[src/rtl/id_ex_reg.sv]
// ID/EX pipeline register of the RV32I core, with load-use hazard detection,
// flush/stall handling and a saturating bubble counter.
module id_ex_reg #(
    parameter int XLEN  = 32,
    parameter int CNT_W = 16
) (
    input  logic             clk,
    input  logic             rst,
    input  logic             id_valid,
    input  logic [6:0]       id_opcode,
    input  logic [XLEN-1:0]  id_pc,
    input  logic [XLEN-1:0]  id_rs1data,
    input  logic [XLEN-1:0]  id_rs2data,
    input  logic [XLEN-1:0]  id_imm,
    input  logic [4:0]       id_rs1,
    input  logic [4:0]       id_rs2,
    input  logic [4:0]       id_rd,
    input  logic [2:0]       id_funct3,
    input  logic             id_funct7b5,
    input  logic             id_branch,
    input  logic             id_memread,
    input  logic             id_memtoreg,
    input  logic             id_memwrite,
    input  logic             id_alusrc,
    input  logic             id_regwrite,
    input  logic             id_aluinputpc,
    input  logic             id_branchjalx,
    input  logic             id_alu2pc,
    input  logic [1:0]       id_aluop,
    input  logic             stall,
    input  logic             flush,
    output logic [XLEN-1:0]  ex_pc,
    output logic [XLEN-1:0]  ex_rs1data,
    output logic [XLEN-1:0]  ex_rs2data,
    output logic [XLEN-1:0]  ex_imm,
    output logic [4:0]       ex_rs1,
    output logic [4:0]       ex_rs2,
    output logic [4:0]       ex_rd,
    output logic [2:0]       ex_funct3,
    output logic             ex_funct7b5,
    output logic             ex_branch,
    output logic             ex_memread,
    output logic             ex_memtoreg,
    output logic             ex_memwrite,
    output logic             ex_alusrc,
    output logic             ex_regwrite,
    output logic             ex_aluinputpc,
    output logic             ex_branchjalx,
    output logic             ex_alu2pc,
    output logic [1:0]       ex_aluop,
    output logic             ex_valid,
    output logic             clearcontrol,
    output logic             hold_ifid,
    output logic [CNT_W-1:0] bubble_cnt
);

    localparam logic [4:0] OPC_LUI    = 5'b01101;
    localparam logic [4:0] OPC_AUIPC  = 5'b00101;
    localparam logic [4:0] OPC_JAL    = 5'b11011;
    localparam logic [4:0] OPC_REG    = 5'b01100;
    localparam logic [4:0] OPC_STORE  = 5'b01000;
    localparam logic [4:0] OPC_BRANCH = 5'b11000;

    function automatic logic [CNT_W-1:0] sat_inc(input logic [CNT_W-1:0] c);
        return (&c) ? c : c + 1'b1;
    endfunction

    logic [10:0] ctrl_p0;
    logic [10:0] ctrl_p1;
    logic [4:0]  opc;
    logic        uses_rs1;
    logic        uses_rs2;
    logic        loaduse;
    logic        bubble;
    logic        advance;
    logic        squash;
    logic        unused_opcode_lsbs;

    assign unused_opcode_lsbs = &{1'b0, id_opcode[1:0]};

    assign ctrl_p0 = {id_branch, id_memread, id_memtoreg, id_memwrite, id_alusrc,
                      id_regwrite, id_aluinputpc, id_branchjalx, id_alu2pc, id_aluop};

    assign opc      = id_opcode[6:2];
    assign uses_rs1 = !(opc == OPC_LUI || opc == OPC_AUIPC || opc == OPC_JAL);
    assign uses_rs2 = (opc == OPC_REG) || (opc == OPC_STORE) || (opc == OPC_BRANCH);

    // A load whose result is needed in ID forces one bubble; x0 never creates a dependency.
    assign loaduse = id_valid & ex_valid & ex_memread & (ex_rd != 5'd0) &
                     ((uses_rs1 & (ex_rd == id_rs1)) | (uses_rs2 & (ex_rd == id_rs2))) &
                     ~flush;

    assign bubble       = loaduse & ~stall;
    assign clearcontrol = bubble;
    assign hold_ifid    = bubble;

    // Flush overrides stall; any advancing edge with flush or a bubble zeroes the stage.
    assign advance = flush | ~stall;
    assign squash  = flush | loaduse;

    // ---- ID -> EX stage boundary ----
    always_ff @(posedge clk or negedge rst) begin
        if (!rst) begin
            ctrl_p1     <= '0;
            ex_valid    <= 1'b0;
            ex_pc       <= '0;
            ex_rs1data  <= '0;
            ex_rs2data  <= '0;
            ex_imm      <= '0;
            ex_rs1      <= '0;
            ex_rs2      <= '0;
            ex_rd       <= '0;
            ex_funct3   <= '0;
            ex_funct7b5 <= 1'b0;
            bubble_cnt  <= '0;
        end else if (advance) begin
            ctrl_p1     <= (squash || !id_valid) ? '0 : ctrl_p0;
            ex_valid    <= ~squash & id_valid;
            ex_pc       <= squash ? '0 : id_pc;
            ex_rs1data  <= squash ? '0 : id_rs1data;
            ex_rs2data  <= squash ? '0 : id_rs2data;
            ex_imm      <= squash ? '0 : id_imm;
            ex_rs1      <= squash ? '0 : id_rs1;
            ex_rs2      <= squash ? '0 : id_rs2;
            ex_rd       <= squash ? '0 : id_rd;
            ex_funct3   <= squash ? '0 : id_funct3;
            ex_funct7b5 <= ~squash & id_funct7b5;
            if (bubble) begin
                bubble_cnt <= sat_inc(bubble_cnt);
            end
        end
    end

    assign {ex_branch, ex_memread, ex_memtoreg, ex_memwrite, ex_alusrc,
            ex_regwrite, ex_aluinputpc, ex_branchjalx, ex_alu2pc, ex_aluop} = ctrl_p1;

endmodule

[config.mk]
export PLATFORM = ihp-sg13g2
export DESIGN_NAME = id_ex_reg
export DESIGN_NICKNAME = d
export VERILOG_FILES = /design/src/rtl/id_ex_reg.sv
export SDC_FILE = /design/constraint.sdc
export NUM_CORES = 1
export LEC_CHECK = 0
export CAP_MARGIN = 20
export CORE_MARGIN = 35
export CORE_UTILIZATION = 44
export CTS_CLUSTER_SIZE = 4
export DETAILED_ROUTE_END_ITERATION = 8
export DONT_BUFFER_PORTS = 1
export HOLD_SLACK_MARGIN = 0.03
export PLACE_DENSITY = 0.69
export SYNTH_ARGS = -nofsm -noshare
export SYNTH_HDL_FRONTEND = slang
export SYNTH_SLANG_ARGS = --single-unit
[constraint.sdc]
create_clock -name clk -period 1.42 [get_ports clk]
set_input_delay 0.284 -clock clk [delete_from_list [all_inputs] [get_ports clk]]
set_output_delay 0.284 -clock clk [all_outputs]
set_load 0.005 [all_outputs]
==> reports/qor.csv, run 1 <==
metric,value,unit
status,"complete, but fails checks",
failing checks,"fanout limit, setup timing",
Final Critical Period,1.596,ns
CP Launch Type,flop,
area of the mapped netlist,0.01517,mm2
post-synthesis mux area share,0.2392,%
WP data required,1.14,ns
maxcap violations,0,
CTS Buffer Depth,3,
fill cell count,1478,
Mapped Avg Cell Area,18.59,um2
CP most frequent cell,buf_2,
final worst setup slack,-0.1757,ns
I/O pin total,347,
type of the worst setup path,reg2out,
TNS Setup,-12.01,ns
final wirelength,46770,um
P_int,10.78,mW
"Net Count, Synth",986,
grt total ovfl,0,
Core Area,0.03362,mm2
pwr dens,618.0,mW/mm2
"Clk Latency, worst-skew pair",0.37,ns
CTS root buf,buf_8,
cts bufs inserted,49,
final net count,1257,
WL/cell,42.52,um
"leading cell type in the layout, fill and taps excluded",nand2_1,
antenna-violating nets left,0,
Comb pwr share,5.5,%
simple logic cell fraction of the synthesized area,23.96,%
max-fanout violation count,1,
vias in the first global route,7320,
CP Cell Sequence,xor2_1 > nor4_2 > a22oi_1 > buf_2 > buf_8 > nor2_2 > buf_2,
sequential fraction of design power,55.3,%
sequential share of the synthesized area,56.51,%
Final Hold Vio Count,0,
most frequent cells in the layout,"180 x nand2_1, 172 x dfrbpq_1, 160 x o21ai_1",
die area,0.06537,mm2
worst endpoint data arrival time,1.31,ns
drt pass-1 iters,4,
RSZ-0062 raised after global routing,yes,
worst-margin pin slew,0.4018,ns
DRT iter0 DRCs,586,
slew margin rel.,83.98,%
f_max,0.6267,GHz
#FFs+latches synth,175,
total power,12.87,mW
pin count of the biggest net entering global routing,176,
CTS H-tree lvls,5,
routed vias/inst,6.691,
initial antenna violation count,0,
DRC,0,
largest stage delay on the critical path,0.21,ns
ratio of cells with drive above 1 in the final layout,13.09,%
Post-DP HPWL,32330,um
skew final,0.006119,ns
Die Height,255.7,um
via count,7360,
port buffer count,0,
first-pass GRT wire length,63720,um
Die Span X,255.7,um
# Taps,0,
GRT Overall Usage,8.787,%
clock power share,39.1,%
max-slew violation count,0,
n_diodes,0,
clk sink count,175,
area grow syn2layout,37.33,%
xor and xnor area share after synthesis,2.201,%
main combinational cell family by area after synthesis,simple AND/OR/NAND/NOR gates,
Leak,1032,nW
Final period util,112.4,%
Critical Path Slowest Stage Cell,dfrbpq_2,
Initial Util,45.13,%
Psw,2.093,mW
VDD IR max,0.009887,V
sw frac,16.26,%
count of standard-cell rows,48,
Setup Viol. Count Final,158,
warnings from Yosys,1,
Compound-Gate Fraction of Synth Area,9.723,%
worst min path class,in2async,
Worst setup EP type,output pin,
GPL Wtd Cong,0.5939,
Cells after Synth,816,
Worst-path clk slew,0.03,ns
CTS tree,built,
Yosys cell types,28,
crit-path max FO,4,
-- per-stage QoR --
step,hold WS [ns],cell area (um2),worst slack (ns),instances,util [%]
after floorplan,0.2696,15170,0.05086,816,-
after global placement,0.3001,15440,-0.07216,858,45.93
after detailed placement,0.3060,15460,-0.08641,861,45.99
after CTS,0.03274,19670,-0.1795,1082,58.52
after global routing,0.03853,20830,-0.2886,1100,61.97
final,0.03482,20830,-0.1757,1100,61.97
-- synthesized netlist by cell type --
library cell / number / area share, %
buf_4: 7 / 0.67
nor2_2: 1 / 0.072
mux2_1: 2 / 0.24
nor2_1: 3 / 0.14
a22oi_1: 1 / 0.072
nand3_1: 6 / 0.36
nand3b_1: 146 / 12
inv_1: 7 / 0.25
o21ai_1: 160 / 9.6
xor2_1: 19 / 1.8
nor2b_2: 1 / 0.084
nand2_1: 180 / 8.6
nor3_1: 13 / 0.78
nor4_2: 2 / 0.29
nor2b_1: 1 / 0.060
buf_2: 5 / 0.30
or2_1: 2 / 0.12
buf_16: 11 / 3.3
nor4_1: 6 / 0.43
buf_1: 50 / 2.4
dfrbpq_1: 175 / 57
buf_8: 3 / 0.47
and4_1: 3 / 0.29
a21o_1: 1 / 0.084
nand4_1: 3 / 0.22
or3_1: 2 / 0.17
nand2b_1: 2 / 0.12
xnor2_1: 4 / 0.38
-- final cells by class --
type / count / area, um2 / area share [%]
Clock buffer: 49 / 1504 / 7.220
Multi-Input combinational cell: 558 / 5585 / 26.81
Sequential cell: 175 / 8578 / 41.18
Timing Repair Buffer: 296 / 5046 / 24.22
Clock inverter: 15 / 81.65 / 0.3919
Inverter: 7 / 38.10 / 0.1829
-- power groups by stage --
stage | combinational, mW | clock, mW | sequential [mW]
2_1_floorplan | 0.298 | 0 | 7.08
3_3_place_gp | 0.380 | 0 | 7.18
3_5_place_dp | 0.394 | 0 | 7.18
4_1_cts | 0.673 | 5.07 | 7.13
5_1_grt | 0.760 | 5.29 | 7.14
6_report | 0.712 | 5.04 | 7.12
-- flip-flops by register name (all words and copies together), names as in the netlist --
| register | cells |
|---|---|
| ex_rd | 5 |
| ctrl_p1 | 11 |
| bubble_cnt | 16 |
| ex_valid | 1 |
| ex_imm | 32 |
| ex_rs2data | 32 |
| ex_rs2 | 5 |
| ex_funct7b5 | 1 |
| ex_pc | 32 |
| ex_rs1 | 5 |
| ex_rs1data | 32 |
| ex_funct3 | 3 |
-- kinds of logic after synthesis --
group                  count (synthesis)
AO/OA/AOI/OAI                        162
XOR/XNOR                              23
buffers and inverters                 83
flip-flops                           175
multiplexers                           2
AND/OR/NAND/NOR                      371
-- timing repair --
| item | CTS | global route |
|---|---|---|
| pin swaps | 6 | 154 |
| hold buffers | 153 | 1 |
| cloned | 0 | 0 |
| setup buffers | 4 | 19 |
| endpoints found under the setup margin | 138 | 171 |
| endpoints found under the hold margin | 153 | 1 |
| resized for setup | 20 | 79 |
-- critical path: cells and delay by family, from the launching register on --
family                    cells  cell delay [ns]
buffers and inverters         3             0.28
DFF                           1             0.21
and+or+nand+nor               2             0.20
AOI/OAI and AO/OA             1             0.12
xor gates and xnor gates      1             0.13
-- worst paths after layout --
check                      cells after the start  slack (ns)        endpoint           start
min in group clk                               2        0.06  ex_rs2data[26]  id_rs2data[26]
max reg2reg                                   10       -0.16       ex_pc[21]        ex_rd[4]
min                                            0        0.03  bubble_cnt[15]             rst
max in group asynchronous                      0        1.07   bubble_cnt[5]             rst
min reg2reg                                    2        0.30  ex_rs2data[30]  ex_rs2data[30]
max                                            7       -0.18    clearcontrol        ex_rd[4]
-- per-layer routing --
metal / share of wire, % / track usage (%) / wire, um
Metal2: 52 / 21.72 / 24510
Metal3: 44 / 13.96 / 20600
Metal4: 3.5 / 0.2542 / 1640
Metal5: 0.041 / 0 / 19
Power figures use the tool's default switching activity.
==> inputs of run 2 (changes only) <==
--- a/config.mk
+++ b/config.mk
@@ -5,14 +5,15 @@
 export SDC_FILE = /design/constraint.sdc
 export NUM_CORES = 1
 export LEC_CHECK = 0
+export ABC_CLOCK_PERIOD_IN_PS = 1420
 export CAP_MARGIN = 20
 export CORE_MARGIN = 35
-export CORE_UTILIZATION = 44
+export CORE_UTILIZATION = 40
 export CTS_CLUSTER_SIZE = 4
 export DETAILED_ROUTE_END_ITERATION = 8
 export DONT_BUFFER_PORTS = 1
 export HOLD_SLACK_MARGIN = 0.03
-export PLACE_DENSITY = 0.69
+export PLACE_DENSITY = 0.64
 export SYNTH_ARGS = -nofsm -noshare
 export SYNTH_HDL_FRONTEND = slang
 export SYNTH_SLANG_ARGS = --single-unit
==> run 2 against run 1 <==
Critical path depth up 1. Clock power is essentially flat. Routed wire length up 0.74%. The run still ends with fanout limit, setup timing unresolved. Power up 0.15%. Non-clock buffer count is 1 lower. Combinational power decreased by 1%. Sequential share of layout area decreased by 0.22 points. Die area grew 7.2%.
==> reports/qor.csv, run 2 (synthesized netlist as in run 1, its figures left out) <==
metric,value,unit
max-fanout violation count,1,
Worst setup EP type,output pin,
ratio of cells with drive above 1 in the final layout,13.74,%
DRT iter0 DRCs,585,
vias in the first global route,7337,
VDD IR max,0.009605,V
GRT Overall Usage,8.308,%
fill cell count,1743,
initial antenna violation count,1,
Final period util,112.2,%
Placed Instances,860,
first-pass GRT wire length,63640,um
I/O pin total,347,
type of the worst setup path,reg2out,
worst-margin pin slew,0.3797,ns
Post-DP HPWL,33040,um
via count,7371,
max-slew violation count,0,
Setup Viol. Count Final,148,
slew margin rel.,84.86,%
"Clk Latency, worst-skew pair",0.38,ns
n_diodes,0,
CTS H-tree lvls,5,
area grow syn2layout,38.09,%
R2R Setup Slk,-0.16,ns
status,"complete, but fails checks",
cts bufs inserted,49,
Core Area,0.03674,mm2
clock power share,39.3,%
count of standard-cell rows,50,
pwr dens,615.5,mW/mm2
drt pass-1 iters,5,
Hold WS,0.03347,ns
failing checks,"fanout limit, setup timing",
CTS Buffer Depth,3,
Initial Util,41.29,%
grt total ovfl,0,
port buffer count,0,
crit-path max FO,4,
die area,0.07009,mm2
Layout Utilization,57.02,%
pin count of the biggest net entering global routing,176,
maxcap violations,0,
TNS Setup,-10.63,ns
R2R depth,11,
final worst setup slack,-0.1730,ns
"leading cell type in the layout, fill and taps excluded",nand2_1,
crit path launch,ex_rd[0],
worst endpoint data arrival time,1.31,ns
total power,12.89,mW
WP data required,1.14,ns
placed cell area,0.01543,mm2
Psw,2.116,mW
sw frac,16.42,%
CTS root buf,buf_8,
Die Height,264.7,um
FF-to-FF End,ex_imm[13],
worst min path class,in2async,
Leak,1218,nW
CP Launch Type,flop,
most frequent cells in the layout,"180 x nand2_1, 171 x dfrbpq_1, 160 x o21ai_1",
# Taps,0,
sequential fraction of design power,55.2,%
final wirelength,47120,um
WL/cell,42.87,um
Die Span X,264.7,um
routed vias/inst,6.707,
clk sink count,175,
CTS tree,built,
FF-to-FF Start,ex_rd[4],
P_int,10.78,mW
f_max,0.6277,GHz
DRC,0,
Comb pwr share,5.5,%
Final Critical Period,1.593,ns
Worst-path clk slew,0.03,ns
"worst slack, placed",-0.2081,ns
skew final,0.009258,ns
Final Hold Vio Count,0,
"final std cell area, no fill",0.02095,mm2
antenna-violating nets left,0,
GPL Wtd Cong,0.6081,
RSZ-0062 raised after global routing,yes,
final non-filler cell total,1099,
final net count,1256,
run 2: area by class of cell:
class	count	area (um2)	share of cell area, %
Sequential cell	175	8580	40.96
Clock buffer	49	1504	7.180
Clock inverter	15	81.65	0.3897
Timing Repair Buffer	295	5180	24.73
Multi-Input combinational cell	558	5565	26.56
Inverter	7	38.10	0.1819
run 2: critical path, stage by stage (launching register included):
cell	delay, ns
dfrbpq_2	0.21
buf_2	0.09
buf_2	0.07
nor4_2	0.03
nor2b_2	0.09
or3_2	0.21
buf_8	0.09
nor2_2	0.06
buf_8	0.08
run 2: how the worst max path moves through the flow:
stage                         end
floorplan               hold_ifid
global placement        ex_pc[29]
detailed placement  ex_rs2data[9]
CTS                  clearcontrol
global route             ex_pc[8]
finish               clearcontrol
run 2: power by group through the flow:
stage | clock [mW] | sequential (mW) | combinational (mW)
floorplan | 0 | 7.08 | 0.298
global placement | 0 | 7.18 | 0.380
detailed placement | 0 | 7.18 | 0.393
CTS | 5.09 | 7.13 | 0.677
global route | 5.33 | 7.15 | 0.753
finish | 5.07 | 7.12 | 0.705
run 2: timing repair:
action / in CTS / in global routing
resized for setup: 29 / 75
cloned: 0 / 0
setup endpoints to repair: 75 / 167
setup buffers: 9 / 14
pin swaps: 14 / 144
hold endpoints to repair: 154 / 0
hold buffers: 154 / 0
run 2: metal layers:
metal	global-route usage (%)	vias to the layer above	routed length (um)
Metal1	-	3481	-
Metal2	20.36	3668	24300
Metal3	13.31	218	21220
Metal4	0.2812	4	1543
Metal5	0	-	55
==> inputs of run 3 (changes only) <==
--- a/config.mk
+++ b/config.mk
@@ -9,6 +9,7 @@
 export CAP_MARGIN = 20
 export CORE_MARGIN = 35
 export CORE_UTILIZATION = 40
+export CTS_BUF_LIST = sg13g2_buf_8
 export CTS_CLUSTER_SIZE = 4
 export DETAILED_ROUTE_END_ITERATION = 8
 export DONT_BUFFER_PORTS = 1
==> constraint.sdc (replaced) <==
create_clock -name clk -period 1.42 [get_ports clk]
set_input_delay 0.284 -clock clk [delete_from_list [all_inputs] [get_ports clk]]
set_output_delay 0.284 -clock clk [all_outputs]
set_load 0.02 [all_outputs]
==> run 3 against run 2 <==
The flow still finishes with violations (fanout limit, setup timing). Sequential share of layout area increased by 6.7 points. Utilization decreased by 8.0 points. Maximum frequency increased by 5.3%. Cell count decreased by 14%. Routed wire length decreased by 9.6%. Critical path type unchanged. Critical endpoint unchanged.
==> reports/qor.csv, run 3 (synthesized netlist as in run 1, its figures left out) <==
metric,value,unit
crit-path max FO,3,
via count,6370,
Final Critical Period,1.512,ns
area grow syn2layout,18.78,%
routed vias/inst,6.712,
FF-to-FF End,ex_rs2data[10],
final wirelength,42590,um
Initial Util,41.29,%
R2R Setup Slk,-0.06,ns
DRC,0,
"final std cell area, no fill",0.01802,mm2
max-fanout violation count,1,
Die Span X,264.7,um
status,"complete, but fails checks",
"worst slack, placed",-0.1915,ns
grt total ovfl,0,
hold_buf cts,0,
placed cell area,0.01538,mm2
pin count of the biggest net entering global routing,176,
worst-margin pin slew,0.2276,ns
GPL Wtd Cong,0.6119,
Worst-path clk slew,0.03,ns
worst endpoint data arrival time,1.23,ns
WP data required,1.14,ns
DRT iter0 DRCs,376,
count of standard-cell rows,50,
"leading cell type in the layout, fill and taps excluded",nand2_1,
crit path launch,ex_rd[4],
max-slew violation count,0,
antenna-violating nets left,0,
R2R depth,13,
"Clk Latency, worst-skew pair",0.31,ns
CTS Buffer Depth,3,
hold depth,2,
Setup Viol. Count Final,84,
pwr dens,650.8,mW/mm2
final worst setup slack,-0.09233,ns
first-pass GRT wire length,57570,um
clk sink count,175,
n_diodes,0,
Worst Hold End,ex_rd[0],
most frequent cells in the layout,"180 x nand2_1, 172 x dfrbpq_1, 160 x o21ai_1",
Final Hold Vio Count,0,
Hold WS,0.07987,ns
type of the worst setup path,reg2out,
vias in the first global route,6424,
maxcap violations,0,
FF-to-FF Start,ex_rd[4],
# Taps,0,
port buffer count,0,
Die Height,264.7,um
CTS root buf,buf_8,
RSZ-0062 raised after global routing,yes,
WL/cell,44.88,um
CTS tree,built,
worst min path class,in2reg,
critical hold path startpoint,stall,
CP Launch Type,flop,
Core Area,0.03674,mm2
final net count,1106,
VDD IR max,0.009860,V
Post-DP HPWL,33260,um
routed wl Metal3,21070,um
slew margin rel.,90.92,%
die area,0.07009,mm2
Leak,1315,nW
failing checks,"fanout limit, setup timing",
initial antenna violation count,0,
drt pass-1 iters,5,
Worst setup EP type,output pin,
skew final,0.008438,ns
GRT Overall Usage,7.654,%
cts bufs inserted,49,
f_max,0.6612,GHz
CTS H-tree lvls,5,
I/O pin total,347,
Final period util,106.5,%
Metal4 WL,922,um
ratio of cells with drive above 1 in the final layout,14.23,%
DRT Metal2 WL,20600,um
## run 3: worst max-delay path, cell delays in order (launching register included)
cell      delay [ns]
dfrbpq_2        0.21
xnor2_1         0.10
nand3_1         0.11
nor3_2          0.08
a22oi_1         0.08
buf_2           0.10
buf_8           0.07
nor2_2          0.06
buf_8           0.09
## run 3: worst max path at each step
stage / endpoint / slack, ns / depth (start not counted)
after global routing: clearcontrol / -0.22 / 8
after CTS: hold_ifid / -0.11 / 8
final: clearcontrol / -0.09 / 8
after floorplan: hold_ifid / 0.005 / 9
after global placement: ctrl_p1[3] / -0.21 / 8
after detailed placement: ctrl_p1[3] / -0.19 / 8
## run 3: where the power goes
part | switching (mW) | internal, mW | total [mW]
Sequential | 0.285 | 6.95 | 7.24
Clock | 1.52 | 2.56 | 4.08
Combinational | 0.195 | 0.210 | 0.405
## run 3: cell type report
| cell class | count | area [um2] |
|---|---|---|
| inverters | 7 | 38.10 |
| flip-flops and latches | 175 | 8578 |
| multi-input cells | 558 | 5565 |
| repair buffers | 145 | 2600 |
| clock inverters | 15 | 81.65 |
| fillers | 2022 | 18720 |
| clock buffers | 49 | 1156 |
## run 3: per-stage QoR
stage	setup TNS [ns]	power, mW	utilization (%)	instances
floorplan	0	7.517	-	816
global placement	-20.36	7.686	41.87	865
detailed placement	-19.29	7.695	41.87	865
CTS	-1.758	11.78	45.75	935
global route	-17.89	12.09	49.04	949
finish	-3.004	11.73	49.04	949
## run 3: what timing repair did
item,CTS,global route
setup endpoints to repair,143,177
setup buffers,6,14
pin swaps,7,156
resized for setup,23,76
## run 3: layer usage
| metal | share of wire (%) | vias to the layer above | track usage, % |
|---|---|---|---|
| Metal3 | 49 | 114 | 13.73 |
| Metal4 | 2.2 | 0 | 0.2262 |
| Metal2 | 48 | 3061 | 16.95 |
| Metal1 | - | 3195 | - |
| Metal5 | 0 | - | 0 |
